<file path="src/rtl/vliw_pipeline_controller.sv">
// ---------------------------------------------------------------------------
// vliw_pipeline_controller
//
// Hazard and sequencing controller for a two-slot (ALU + MEM) 5-stage VLIW
// pipeline. It looks at the register fields of the bundle sitting in IF/ID
// (p1) and at the resolved control flags of the bundle in ID/EX (p2). From
// these it drives the PC enable and PC source, the per-latch write enables
// and the per-latch flushes. It sequences load-use stalls, branch/jump
// redirects and the exception drain, and counts stall/drain cycles.
//
// Ports
//   clk                         pipeline clock, rising edge
//   reset                       asynchronous reset, active low
//   hold                        external debug freeze
//   p1_alu_rm/rn, p1_mem_rn/rd  source register fields of the IF/ID bundle
//   p1_srcValid                 valid bits {alu_rm, alu_rn, mem_rn, mem_rd}
//   p2_memRead, p2_mem_rd       load in ID/EX and its destination register
//   p2_isBranch, p2_alu_flag_N  conditional branch and its condition flag
//   p2_isJump                   unconditional jump in EX
//   p2_*_undefinedInstruction   per-slot decode faults
//   pcWrite, pcSel              PC enable; source 0 seq, 1 branch, 2 jump,
//                               3 exception vector
//   p1..p4_pipeline_regWrite    latch write enables
//   IF_flush, ID_flush, EX_flush clear p1/p2/p3 latches at the next edge
//   isException, excCause       exception pulse and {alu, mem} fault cause
//   stallCount                  saturating stall/drain cycle counter
// ---------------------------------------------------------------------------
module vliw_pipeline_controller #(
  parameter int LOAD_USE_STALL = 1,
  parameter int EXC_DRAIN      = 2,
  parameter int CNT_W          = 16
) (
  input  logic             clk,
  input  logic             reset,
  input  logic             hold,
  input  logic [2:0]       p1_alu_rm,
  input  logic [2:0]       p1_alu_rn,
  input  logic [2:0]       p1_mem_rn,
  input  logic [2:0]       p1_mem_rd,
  input  logic [3:0]       p1_srcValid,
  input  logic             p2_memRead,
  input  logic [2:0]       p2_mem_rd,
  input  logic             p2_isBranch,
  input  logic             p2_alu_flag_N,
  input  logic             p2_isJump,
  input  logic             p2_alu_undefinedInstruction,
  input  logic             p2_mem_undefinedInstruction,
  output logic             pcWrite,
  output logic [1:0]       pcSel,
  output logic             p1_pipeline_regWrite,
  output logic             p2_pipeline_regWrite,
  output logic             p3_pipeline_regWrite,
  output logic             p4_pipeline_regWrite,
  output logic             IF_flush,
  output logic             ID_flush,
  output logic             EX_flush,
  output logic             isException,
  output logic [1:0]       excCause,
  output logic [CNT_W-1:0] stallCount
);

  typedef enum logic [1:0] {RUN, STALL, DRAIN, REDIRECT} state_t;

  localparam logic [2:0] STALL_INIT = 3'(LOAD_USE_STALL - 1);
  localparam logic [2:0] DRAIN_INIT = 3'(EXC_DRAIN - 1);

  state_t           state, state_next;
  logic [2:0]       cnt, cnt_next;
  logic [1:0]       exc_cause_q;
  logic [CNT_W-1:0] stall_cnt_q;

  logic exc_any;
  logic branch_taken;
  logic redirect_any;
  logic load_use;
  logic run_stall;
  logic count_cycle;

  function automatic logic [CNT_W-1:0] sat_inc(input logic [CNT_W-1:0] v);
    return (&v) ? v : v + CNT_W'(1);
  endfunction

  // Event decode. A field only counts as a hazard source when its valid bit
  // is set, so unused operand slots never cause a stall.
  always_comb begin
    exc_any      = p2_alu_undefinedInstruction | p2_mem_undefinedInstruction;
    branch_taken = p2_isBranch & p2_alu_flag_N;
    redirect_any = p2_isJump | branch_taken;
    load_use     = p2_memRead &
                   ((p1_srcValid[3] & (p1_alu_rm == p2_mem_rd)) |
                    (p1_srcValid[2] & (p1_alu_rn == p2_mem_rd)) |
                    (p1_srcValid[1] & (p1_mem_rn == p2_mem_rd)) |
                    (p1_srcValid[0] & (p1_mem_rd == p2_mem_rd)));
    // Exceptions and redirects both squash the bundle in IF/ID, so a
    // load-use condition alongside them needs no bubble.
    run_stall    = (state == RUN) & ~exc_any & ~redirect_any & load_use;
    count_cycle  = ~hold & ((state == STALL) | (state == DRAIN) | run_stall);
  end

  // State register
  always_ff @(posedge clk or negedge reset) begin
    if (!reset) begin
      state       <= RUN;
      cnt         <= 3'd0;
      exc_cause_q <= 2'b00;
      stall_cnt_q <= '0;
    end else begin
      state <= state_next;
      cnt   <= cnt_next;
      if (isException)
        exc_cause_q <= {p2_alu_undefinedInstruction, p2_mem_undefinedInstruction};
      if (count_cycle)
        stall_cnt_q <= sat_inc(stall_cnt_q);
    end
  end

  // Next-state logic. The counter holds the number of cycles still to be
  // spent in STALL (including the current one) or in DRAIN after this one.
  always_comb begin
    state_next = state;
    cnt_next   = cnt;
    if (!hold) begin
      case (state)
        RUN: begin
          if (exc_any) begin
            state_next = DRAIN;
            cnt_next   = DRAIN_INIT;
          end else if (run_stall && (LOAD_USE_STALL > 1)) begin
            state_next = STALL;
            cnt_next   = STALL_INIT;
          end
        end
        STALL: begin
          cnt_next = cnt - 3'd1;
          if (cnt <= 3'd1)
            state_next = RUN;
        end
        DRAIN: begin
          if (cnt == 3'd0)
            state_next = REDIRECT;
          else
            cnt_next = cnt - 3'd1;
        end
        REDIRECT: state_next = RUN;
        default:  state_next = RUN;
      endcase
    end
  end

  // Output logic. Reset low or hold high forces every enable and flush off.
  always_comb begin
    pcWrite              = 1'b0;
    pcSel                = 2'd0;
    p1_pipeline_regWrite = 1'b0;
    p2_pipeline_regWrite = 1'b0;
    p3_pipeline_regWrite = 1'b0;
    p4_pipeline_regWrite = 1'b0;
    IF_flush             = 1'b0;
    ID_flush             = 1'b0;
    EX_flush             = 1'b0;
    isException          = 1'b0;
    if (reset && !hold) begin
      case (state)
        RUN: begin
          pcWrite              = 1'b1;
          p1_pipeline_regWrite = 1'b1;
          p2_pipeline_regWrite = 1'b1;
          p3_pipeline_regWrite = 1'b1;
          p4_pipeline_regWrite = 1'b1;
          if (exc_any) begin
            isException = 1'b1;
            IF_flush    = 1'b1;
            ID_flush    = 1'b1;
            EX_flush    = 1'b1;
            pcWrite     = 1'b0;
          end else if (p2_isJump) begin
            pcSel    = 2'd2;
            IF_flush = 1'b1;
            ID_flush = 1'b1;
          end else if (branch_taken) begin
            pcSel    = 2'd1;
            IF_flush = 1'b1;
            ID_flush = 1'b1;
          end else if (load_use) begin
            pcWrite              = 1'b0;
            p1_pipeline_regWrite = 1'b0;
            ID_flush             = 1'b1;
          end
        end
        STALL: begin
          p2_pipeline_regWrite = 1'b1;
          p3_pipeline_regWrite = 1'b1;
          p4_pipeline_regWrite = 1'b1;
          ID_flush             = 1'b1;
        end
        DRAIN: begin
          p3_pipeline_regWrite = 1'b1;
          p4_pipeline_regWrite = 1'b1;
          IF_flush             = 1'b1;
          ID_flush             = 1'b1;
        end
        REDIRECT: begin
          pcSel                = 2'd3;
          pcWrite              = 1'b1;
          p1_pipeline_regWrite = 1'b1;
          p2_pipeline_regWrite = 1'b1;
          p3_pipeline_regWrite = 1'b1;
          p4_pipeline_regWrite = 1'b1;
          IF_flush             = 1'b1;
        end
        default: ;
      endcase
    end
  end

  // The cause is visible in the same cycle as the pulse and then held.
  assign excCause   = isException ?
                      {p2_alu_undefinedInstruction, p2_mem_undefinedInstruction} :
                      exc_cause_q;
  assign stallCount = stall_cnt_q;

endmodule

</file>
<file path="config.mk">
export PLATFORM = ihp-sg13g2
export DESIGN_NAME = vliw_pipeline_controller
export DESIGN_NICKNAME = d
export VERILOG_FILES = /design/src/rtl/vliw_pipeline_controller.sv
export SDC_FILE = /design/constraint.sdc
export NUM_CORES = 1
export LEC_CHECK = 0
export ABC_AREA = 0
export BUFFER_PORTS_ARGS = -buffer_cell sg13g2_buf_2
export CAP_MARGIN = 20
export CORE_MARGIN = 25
export CORE_UTILIZATION = 47
export CTS_BUF_LIST = sg13g2_buf_4
export CTS_CLUSTER_SIZE = 7
export DETAILED_ROUTE_END_ITERATION = 8
export MAX_ROUTING_LAYER = Metal4
export PLACE_DENSITY = 0.8
export SLEW_MARGIN = 10
export SYNTH_ARGS = -nofsm -noshare
export SYNTH_HDL_FRONTEND = slang
export SYNTH_SLANG_ARGS = --single-unit
</file>
<file path="constraint.sdc">
create_clock -name clk -period 1.2 [get_ports clk]
set_input_delay 0 -clock clk [delete_from_list [all_inputs] [get_ports clk]]
set_output_delay 0 -clock clk [all_outputs]
set_load 0.01 [all_outputs]
</file>
==> results of run 1 <==
## metrics by stage
stage               area (um2)  hold WS (ps)
finish                    3330          53.3
global route              3330          48.8
CTS                       3290          42.2
detailed placement        3200           191
global placement          3200           190
floorplan                 2620          97.0
## state kept, by name (all words and copies together) (netlist names)
register     count
state            2
cnt              3
stallCount      16
exc_cause_q      2
## layout make-up
type / instances / area [um2]
timing repair buffer: 82 / 715
fill: 293 / 1980
multi-input combinational: 123 / 1340
inverter: 11 / 59.9
clock buffer: 5 / 72.6
sequential: 23 / 1130
clock inverter: 1 / 5.44
## layer usage
layer	vias to the layer above	global-route usage	routed length (um)
Metal5	-	-	0
Metal4	0	0	44
Metal3	20	0.0795	2460
Metal2	598	0.136	3350
Metal1	743	-	-
## worst paths after layout
check,startpoint,to,cells after the start
max in group asynchronous,reset,stallCount[7]$_DFFE_PN0P_,4
hold reg to reg,stallCount[7]$_DFFE_PN0P_,stallCount[7]$_DFFE_PN0P_,1
hold / removal,p2_mem_undefinedInstruction,exc_cause_q[0]$_DFF_PN0_,2
min in group asynchronous,reset,exc_cause_q[1]$_DFF_PN0_,2
setup / recovery,stallCount[3]$_DFFE_PN0P_,stallCount[11]$_DFFE_PN0P_,6
setup reg to reg,stallCount[3]$_DFFE_PN0P_,stallCount[11]$_DFFE_PN0P_,6
## logic make-up after synthesis
kind of cell,synth area share
buffers and inverters,0.0624
and+or+nand+nor,0.257
xor gates and xnor gates,0.139
muxes,0.0347
AOI/OAI and AO/OA,0.0762
DFF,0.431
## cells in the final DEF, fill, tap and decap left out, drive strengths merged, types with 2 or more instances in the layout
cell / instances
buf: 86
dfrbpq: 23
xnor2: 19
nor2: 18
inv: 12
nand2: 12
nor3: 10
nand4: 8
nor4: 8
a21oi: 7
nand2b: 6
xor2: 6
mux2: 5
o21ai: 5
or2: 3
a21o: 3
nand3: 3
a22oi: 3
nand3b: 2
or3: 2
## power groups by stage
stage               Combinational, mW  Sequential, mW  Clock, mW
floorplan                       0.598            1.47          0
global placement                0.921            1.45          0
detailed placement              0.931            1.46          0
CTS                             0.946            1.44      0.322
global route                     1.06            1.47      0.357
finish                          0.949            1.45      0.312
## timing repair
action | in CTS | in global routing
resized for setup | 0 | 8
setup buffers | 0 | 1
pin swaps | 0 | 4
hold endpoints to repair | 2 | 0
endpoints found under the setup margin | 2 | 16
hold buffers | 1 | 0
==> impl_metrics.toml, run 1 <==
[cts]
cts_root_buffer = "buf_4"
cts_tree = "done"
cts_sinks = 23
clk_pin_slew_ps = 40
htreeDepth = 2
clk-insertion-delay-late_ps = 190
clockBufferDepth = 2
numCtsBuffers = 5

[routing]
drt_iter0_drc = 80
vias = 1361
viasPerCell = 5.56
drc = 0
routedWlPerCell_um = 23.9
totalWireLength_mm = 5.86
first_pass_iters = 4
ant_nets = 0

[setup_path]
cp_data_arrival_time_ps = 1250
cpMaxStageDelayCell = "nand3b_1"
start_kind = "flop"
r2r_setup_slack_ps = 30
worstSetupPathType = "flop to flop"
cp_max_fo = 4
worst_path_most_repeated_cell = "nand3b_1"
crit_family = "simple AND/OR/NAND/NOR gates"
required_ps = 1280
crit_buf_inv = 0
path_cells = "nand4_1, or2_1, nand3b_1, nor3_2, nand3b_1, xnor2_1"
slowest_delay_ps = 200
endpoint_kind = "flop"

[global_routing]
gr-usage-all-layers = 0.0724
overflow = 0
grt_start_max_net_pins = 9
grt_pass1_vias = 1390
antenna_found_initial = 0
grt_pass1_wl_mm = 8.88

[sta]
relSlewSlack = 0.907
fin_tns_setup_ps = 0
tightest_slew_ps = 233
fmax_ghz = 0.853
drv_fanout = 0
final_max_slew_viol_count = 0
fin_crit_sh = 0.977
worst_slack_ps = 27.3
hold_viol = 0
rsz0062_at_grt = "yes"
setup_viol = 0
fin_skew_ps = 3.11
min_period_ps = 1170

[layout]
drive_gt1_frac = 0.302
antennaDiodeCount = 0
final_cells = 245
final_net_count = 274
final_core_util = 0.627
area_growth_pct = 27.2

[power_and_ir_drop]
p_clk_frac = 0.115
pwr-share-comb = 0.350
p_seq_frac = 0.535
p_sw_frac = 0.287
ir_worst_vdd_mv = 19.9
totalPowerFinal_mw = 2.71
p_sw_mw = 0.779
internal_power_mw = 1.93
p_leak_nw = 140
pwr_density_cell_nw_per_um2 = 815

[logic_synthesis]
synth_cells = 165
synth_cell_types = 27
ys_seq_elements = 23
yosys_warnings = 1
synth_area_leaders = "dfrbpq_1 (43%), xnor2_1 (11%), nor2_1 (5.0%), mux2_1 (3.5%), nand2_1 (3.3%)"
synth_commonest_cells = "dfrbpq_1 (23), xnor2_1 (19), nor2_1 (18)"
syn_area_per_cell_um2 = 15.9
ys_seq_area_frac = 0.431
syn_area_um2 = 2620
synth_top_area_frac = 0.431
yosysTopAreaCell = "dfrbpq_1"
syn_nets = 193
synthMostInstantiatedCell = "dfrbpq_1"
synthFlopType = "dfrbpq_1"

[floorplanning]
taps = 0
die-height_um = 125
dieWidth_um = 125
coreArea_um2 = 5310
pin_count = 57
num_rows = 19
initial_core_util = 0.493
die-area_um2 = 15500

[placed_design]
dp_hpwl_mm = 4.92
finalWeightedCongestion = 0.719
place_inst = 237
io_buffers = 56
pre_cts_ws_ps = 29.0

[flow_run]
cap_violations = 0

[run_status]
status = "finished, final reports clean"

[min_path]
hold_path_class = "primary input to flop"
No activity file was read; power rests on OpenSTA's default activity.
==> run 2, diff against run 1 <==
--- a/config.mk
+++ b/config.mk
@@ -5,16 +5,18 @@
 export SDC_FILE = /design/constraint.sdc
 export NUM_CORES = 1
 export LEC_CHECK = 0
-export ABC_AREA = 0
+export ABC_AREA = 1
 export BUFFER_PORTS_ARGS = -buffer_cell sg13g2_buf_2
 export CAP_MARGIN = 20
+export CELL_PAD_IN_SITES_DETAIL_PLACEMENT = 1
+export CELL_PAD_IN_SITES_GLOBAL_PLACEMENT = 2
 export CORE_MARGIN = 25
-export CORE_UTILIZATION = 47
+export CORE_UTILIZATION = 28
 export CTS_BUF_LIST = sg13g2_buf_4
 export CTS_CLUSTER_SIZE = 7
 export DETAILED_ROUTE_END_ITERATION = 8
 export MAX_ROUTING_LAYER = Metal4
-export PLACE_DENSITY = 0.8
+export PLACE_DENSITY = 0.79
 export SLEW_MARGIN = 10
 export SYNTH_ARGS = -nofsm -noshare
 export SYNTH_HDL_FRONTEND = slang
==> impl_metrics.toml, run 2 <==
[layout]
final_cells = 309
area_growth_pct = 33.6
multi_input_area_um2 = 1550
final_cell_mix = "buf_2 (59), nand2_1 (42), buf_1 (34)"
finalInstanceArea_um2 = 3740
drive_gt1_frac = 0.330
fillers = 775
final_net_count = 337
final_common_cell = "buf_2"
antennaDiodeCount = 0
largest_reg_flops = 16
final-seq-area_um2 = 1130

[run_status]
status = "finished with violations"
violations = "negative setup slack"

[setup_path]
startpoint = "stallCount[0]$_DFFE_PN0P_"
crit-reg2reg-capture = "stallCount[0]$_DFFE_PN0P_"
required_ps = 1280
crit_family = "simple AND/OR/NAND/NOR gates"
crit_buf_inv = 1
path_cells = "nand2_2, nor3_2, nand3_1, nor3_2, nand3_1, nor2_2, nand2_2, nor2b_2, nor2_2, buf_4, xor2_1"
reg2regPathDepth = 11
cp_data_arrival_time_ps = 1450
r2r-start = "stallCount[0]$_DFFE_PN0P_"
worstSetupPathType = "flop to flop"
endpoint = "stallCount[0]$_DFFE_PN0P_"
slowest_delay_ps = 200
cp.depth = 11
cpMaxStageDelayCell = "dfrbpq_2"
cp_max_fo = 4
r2r_setup_slack_ps = -170
start_kind = "flop"
endpoint_kind = "flop"

[power_and_ir_drop]
pwr-share-comb = 0.392
totalPowerFinal_mw = 2.85
p_clk_frac = 0.117
p_leak_nw = 357
ir_worst_vdd_mv = 5.11
p_sw_mw = 0.886
internal_power_mw = 1.97
pwr_density_cell_nw_per_um2 = 762
p_seq_frac = 0.491
p_sw_frac = 0.310

[logic_synthesis]
synth_cell_types = 22
synth_area_leaders = "dfrbpq_1 (40%), nand2_1 (15%), xnor2_1 (8.3%), nor2_1 (5.7%), inv_1 (4.5%)"
synth_top_area_frac = 0.402
yosys.area_share.simple = 0.337
synthMostInstantiatedCell = "nand2_1"
yosysTopAreaCell = "dfrbpq_1"
synthMuxAreaShare = 0.0130
synth-compound-area-share = 0.0719
synth_comb_area_leader = "simple AND/OR/NAND/NOR gates"
synthFlopType = "dfrbpq_1"
ys_seq_elements = 23
ys_seq_area_frac = 0.402
syn_area_um2 = 2800
synthXorXnorAreaFrac = 0.109
syn_nets = 238
synth_cells = 210
synth_commonest_cells = "nand2_1 (57), dfrbpq_1 (23), inv_1 (23)"
syn_area_per_cell_um2 = 13.3
yosys_warnings = 1

[global_routing]
grt_pass1_vias = 1662
use_metal2 = 0.128
grt_start_max_net_pins = 9
grt_use_metal3 = 0.0652
overflow = 0
antenna_found_initial = 0
gr-usage-all-layers = 0.0645
busiest_layer = "Metal2"
grt_pass1_wl_mm = 11.3
grtUsagemetal4 = 0

[sta]
fmax_ghz = 0.729
rsz0062_at_grt = "yes"
relSlewSlack = 0.914
setup_viol = 16
fin_hold_ws_ps = 28.2
worst_slack_ps = -172
fin_skew_ps = 7.20
drv_fanout = 0
hold_viol = 0
final_max_slew_viol_count = 0
tightest_slew_ps = 215
min_period_ps = 1370
fin_crit_sh = 1.14

[min_path]
hold_start = "p2_alu_undefinedInstruction"
hold_path_class = "primary input to flop"

[floorplanning]
taps = 0
die-height_um = 150
coreArea_um2 = 9770
num_rows = 26
pin_count = 57
dieWidth_um = 150
die-area_um2 = 22500
initial_core_util = 0.287

[placed_design]
dp_hpwl_mm = 6.10
io_buffers = 56
finalWeightedCongestion = 0.610
place_inst = 297
pre_cts_ws_ps = -158
dpl-instance-area_um2 = 3540

[routing]
routedWlPerCell_um = 23.6
ant_nets = 0
drt_iter0_drc = 46
first_pass_iters = 4
wl_metal2_mm = 4.44
totalWireLength_mm = 7.29
wl_metal3_mm = 2.81
wl_metal4_um = 29
viasPerCell = 4.87
drc = 0
vias = 1504

[cts]
clockBufferDepth = 2
clk_pin_slew_ps = 50
cts_tree = "done"
htreeDepth = 2
clk-insertion-delay-late_ps = 190
cts_root_buffer = "buf_4"
numCtsBuffers = 5
cts_sinks = 23

[flow_run]
cap_violations = 0
-- run 2: changes by cell type in the layout (fill, tap and decap cells not counted), moves of 7 or more --
cell	previous run	this run
nand2_2	0	22
nand2_1	12	42
nor4_1	8	0
inv_1	12	23
nand4_1	8	1
buf_1	20	34
nand3_1	3	12
-- run 2: kinds of logic after synthesis --
group	count (synthesis)
mux	2
flops	23
buf+inv	27
compound gates	21
xor+xnor	21
simple gates	116
-- run 2: power by group through the flow --
stage          registers (mW)  clock network [mW]  logic [mW]
3_5_place_dp             1.41                   0        1.08
6_report                 1.40               0.334        1.12
5_1_grt                  1.42               0.380        1.27
2_1_floorplan            1.43                   0       0.599
3_3_place_gp             1.41                   0        1.06
4_1_cts                  1.40               0.346        1.14
-- run 2: through the flow --
| step | util | TNS, ps |
|---|---|---|
| floorplan | - | -4100 |
| global placement | 0.363 | -1310 |
| detailed placement | 0.363 | -2120 |
| CTS | 0.381 | -2690 |
| global route | 0.383 | -4880 |
| finish | 0.383 | -2580 |
-- run 2: repair_timing --
item / 4_1_cts / 5_1_grt
setup buffers: 6 / 1
hold endpoints to repair: 0 / 0
hold buffers: 0 / 0
endpoints found under the setup margin: 18 / 20
pin swaps: 11 / 1
resized for setup: 16 / 3
-- run 2: worst min path at each step --
stage / endpoint / depth (start not counted)
after floorplan: cnt[0]$_DFFE_PN0P_ / 0
after global placement: exc_cause_q[0]$_DFF_PN0_ / 2
after detailed placement: exc_cause_q[0]$_DFF_PN0_ / 2
after CTS: exc_cause_q[1]$_DFF_PN0_ / 2
after global routing: exc_cause_q[1]$_DFF_PN0_ / 2
final: exc_cause_q[1]$_DFF_PN0_ / 2
-- run 2: layout make-up --
class                           instances  share of cell area
Sequential cell                        23               0.303
Timing Repair Buffer                   96               0.225
Multi-Input combinational cell        160               0.415
Inverter                               23              0.0344
Clock buffer                            5              0.0194
Clock inverter                          2             0.00291
-- run 2: routing by layer --
layer / part of all wire / up-vias
Metal2: 0.61 / 623
Metal1: - / 875
Metal4: 0.0040 / 0
Metal5: 0 / -
Metal3: 0.39 / 6
-- run 2: worst register-to-register path, delay by kind of cell, from the launching register on --
family	cells	stage delay [ps]
AND/OR/NAND/NOR	9	870
flip-flops	1	200
buffers and inverters	1	100
XOR/XNOR	1	90
==> run 3, diff against run 2 <==
--- a/config.mk
+++ b/config.mk
@@ -8,15 +8,13 @@
 export ABC_AREA = 1
 export BUFFER_PORTS_ARGS = -buffer_cell sg13g2_buf_2
 export CAP_MARGIN = 20
-export CELL_PAD_IN_SITES_DETAIL_PLACEMENT = 1
-export CELL_PAD_IN_SITES_GLOBAL_PLACEMENT = 2
 export CORE_MARGIN = 25
-export CORE_UTILIZATION = 28
+export CORE_UTILIZATION = 48
 export CTS_BUF_LIST = sg13g2_buf_4
 export CTS_CLUSTER_SIZE = 7
 export DETAILED_ROUTE_END_ITERATION = 8
 export MAX_ROUTING_LAYER = Metal4
-export PLACE_DENSITY = 0.79
+export PLACE_DENSITY = 0.8
 export SLEW_MARGIN = 10
 export SYNTH_ARGS = -nofsm -noshare
 export SYNTH_HDL_FRONTEND = slang
==> impl_metrics.toml, run 3 (synthesis results as in run 2) <==
[run_status]
status = "finished with violations"
violations = "negative setup slack"

[routing]
viasPerCell = 5.19
totalWireLength_mm = 6.90
first_pass_iters = 4
ant_nets = 0
drt_iter0_drc = 144
vias = 1670
routedWlPerCell_um = 21.4
drc = 0

[setup_path]
worst_path_most_repeated_cell = "nand2_2"
cpMaxStageDelayCell = "dfrbpq_2"
worstSetupPathType = "flop to flop"
crit_buf_inv = 1
slowest_delay_ps = 200
crit_family = "simple AND/OR/NAND/NOR gates"
start_kind = "flop"
path_cells = "nand2_2, nor3_2, nand3_1, nor3_2, nand3_1, nor2_2, nand2_2, nor2b_2, nor2_2, buf_2, nand2_2, nand2_2"
required_ps = 1280
cp_data_arrival_time_ps = 1490
endpoint_kind = "flop"
cp_max_fo = 7

[layout]
area_growth_pct = 38.1
fillers = 275
finalInstanceArea_um2 = 3870
antennaDiodeCount = 0
final_cell_mix = "buf_2 (58), buf_1 (47), nand2_1 (42)"
final_common_cell = "buf_2"
final_net_count = 350
final_core_util = 0.710
final_cells = 322
drive_gt1_frac = 0.332
largest_reg_flops = 16

[flow_run]
cap_violations = 0

[cts]
numCtsBuffers = 5
htreeDepth = 2
cts_sinks = 23
clk_pin_slew_ps = 50
cts_root_buffer = "buf_4"
holdBufCountCts = 0
clk-insertion-delay-late_ps = 190
clockBufferDepth = 2
cts_tree = "done"

[global_routing]
overflow = 0
grt_pass1_vias = 1679
grt_pass1_wl_mm = 10.7
gr-usage-all-layers = 0.0830
antenna_found_initial = 0
grt_start_max_net_pins = 9

[floorplanning]
initial_core_util = 0.514
die-height_um = 126
taps = 0
die-area_um2 = 16000
dieWidth_um = 126
coreArea_um2 = 5450
pin_count = 57
num_rows = 19

[placed_design]
dp_hpwl_mm = 5.31
place_inst = 294
io_buffers = 56
dpl-instance-area_um2 = 3540
finalWeightedCongestion = 0.620

[sta]
fmax_ghz = 0.705
min_period_ps = 1420
drv_fanout = 0
rsz0062_at_grt = "yes"
tightest_slew_ps = 240
worst_slack_ps = -219
relSlewSlack = 0.904
hold_viol = 0
final_max_slew_viol_count = 0
fin_crit_sh = 1.18
fin_skew_ps = 10.2
setup_viol = 16

[power_and_ir_drop]
p_leak_nw = 122
pwr_density_cell_nw_per_um2 = 758
ir_worst_vdd_mv = 8.30
totalPowerFinal_mw = 2.93

[min_path]
hold_path_class = "primary input to asynchronous set/reset pin"
## run 3: cell count changes in the layout (fill, tap and decap cells not counted), sizes merged
cell  change
buf      +13
## run 3: timing repair
| item | 4_1_cts | 5_1_grt |
|---|---|---|
| endpoints found under the setup margin | 18 | 18 |
| cloned | 0 | 0 |
| setup buffers | 20 | 1 |
| gates resized for setup | 17 | 9 |
| pin swaps | 8 | 6 |
## run 3: final cells by class
class	instances	area (um2)	share of cell area
clock inverters	2	10.9	0.00281
multi-input cells	160	1570	0.405
clock buffers	5	72.6	0.0188
repair buffers	109	953	0.246
inverters	23	129	0.0333
flip-flops and latches	23	1140	0.294
## run 3: routing by layer
layer	vias to the layer above	GRT usage	routed length, um
Metal1	893	-	-
Metal2	738	0.166	4180
Metal3	39	0.0829	2540
Metal4	0	0	175
Metal5	-	-	0
## run 3: worst paths after layout
check,start,endpoint,cells after the start,slack [ps]
worst min register to register,stallCount[15]$_DFFE_PN0P_,stallCount[15]$_DFFE_PN0P_,1,310
max in group asynchronous,reset,cnt[2]$_DFFE_PN0P_,3,640
worst max-delay path,stallCount[0]$_DFFE_PN0P_,stallCount[11]$_DFFE_PN0P_,12,-220
min in group clk,p2_alu_undefinedInstruction,exc_cause_q[1]$_DFF_PN0_,2,30
worst min-delay path,reset,stallCount[6]$_DFFE_PN0P_,1,8
worst max register to register,stallCount[0]$_DFFE_PN0P_,stallCount[11]$_DFFE_PN0P_,12,-220
## run 3: worst reg2reg max path: stages, from the launching register on
cell and delay (ps):
dfrbpq_2 200, nand2_2 60, nor3_2 100, nand3_1 140, nor3_2 120, nand3_1 140
nor2_2 90, nand2_2 60, nor2b_2 90, nor2_2 110, buf_2 120, nand2_2 40
nand2_2 40
## run 3: through the flow
stage	setup TNS, ps	hold slack [ps]	setup WS, ps
2_1_floorplan	-4100	97.0	-282
3_3_place_gp	-1150	204	-83.8
3_5_place_dp	-2430	211	-174
4_1_cts	-2190	7.54	-149
5_1_grt	-4580	2.28	-311
6_report	-3110	7.84	-219
## run 3: power breakdown
part | total, mW | switching, mW | internal [mW]
Clock | 0.327 | 0.168 | 0.159
Sequential | 1.41 | 0.0947 | 1.32
Combinational | 1.19 | 0.657 | 0.538
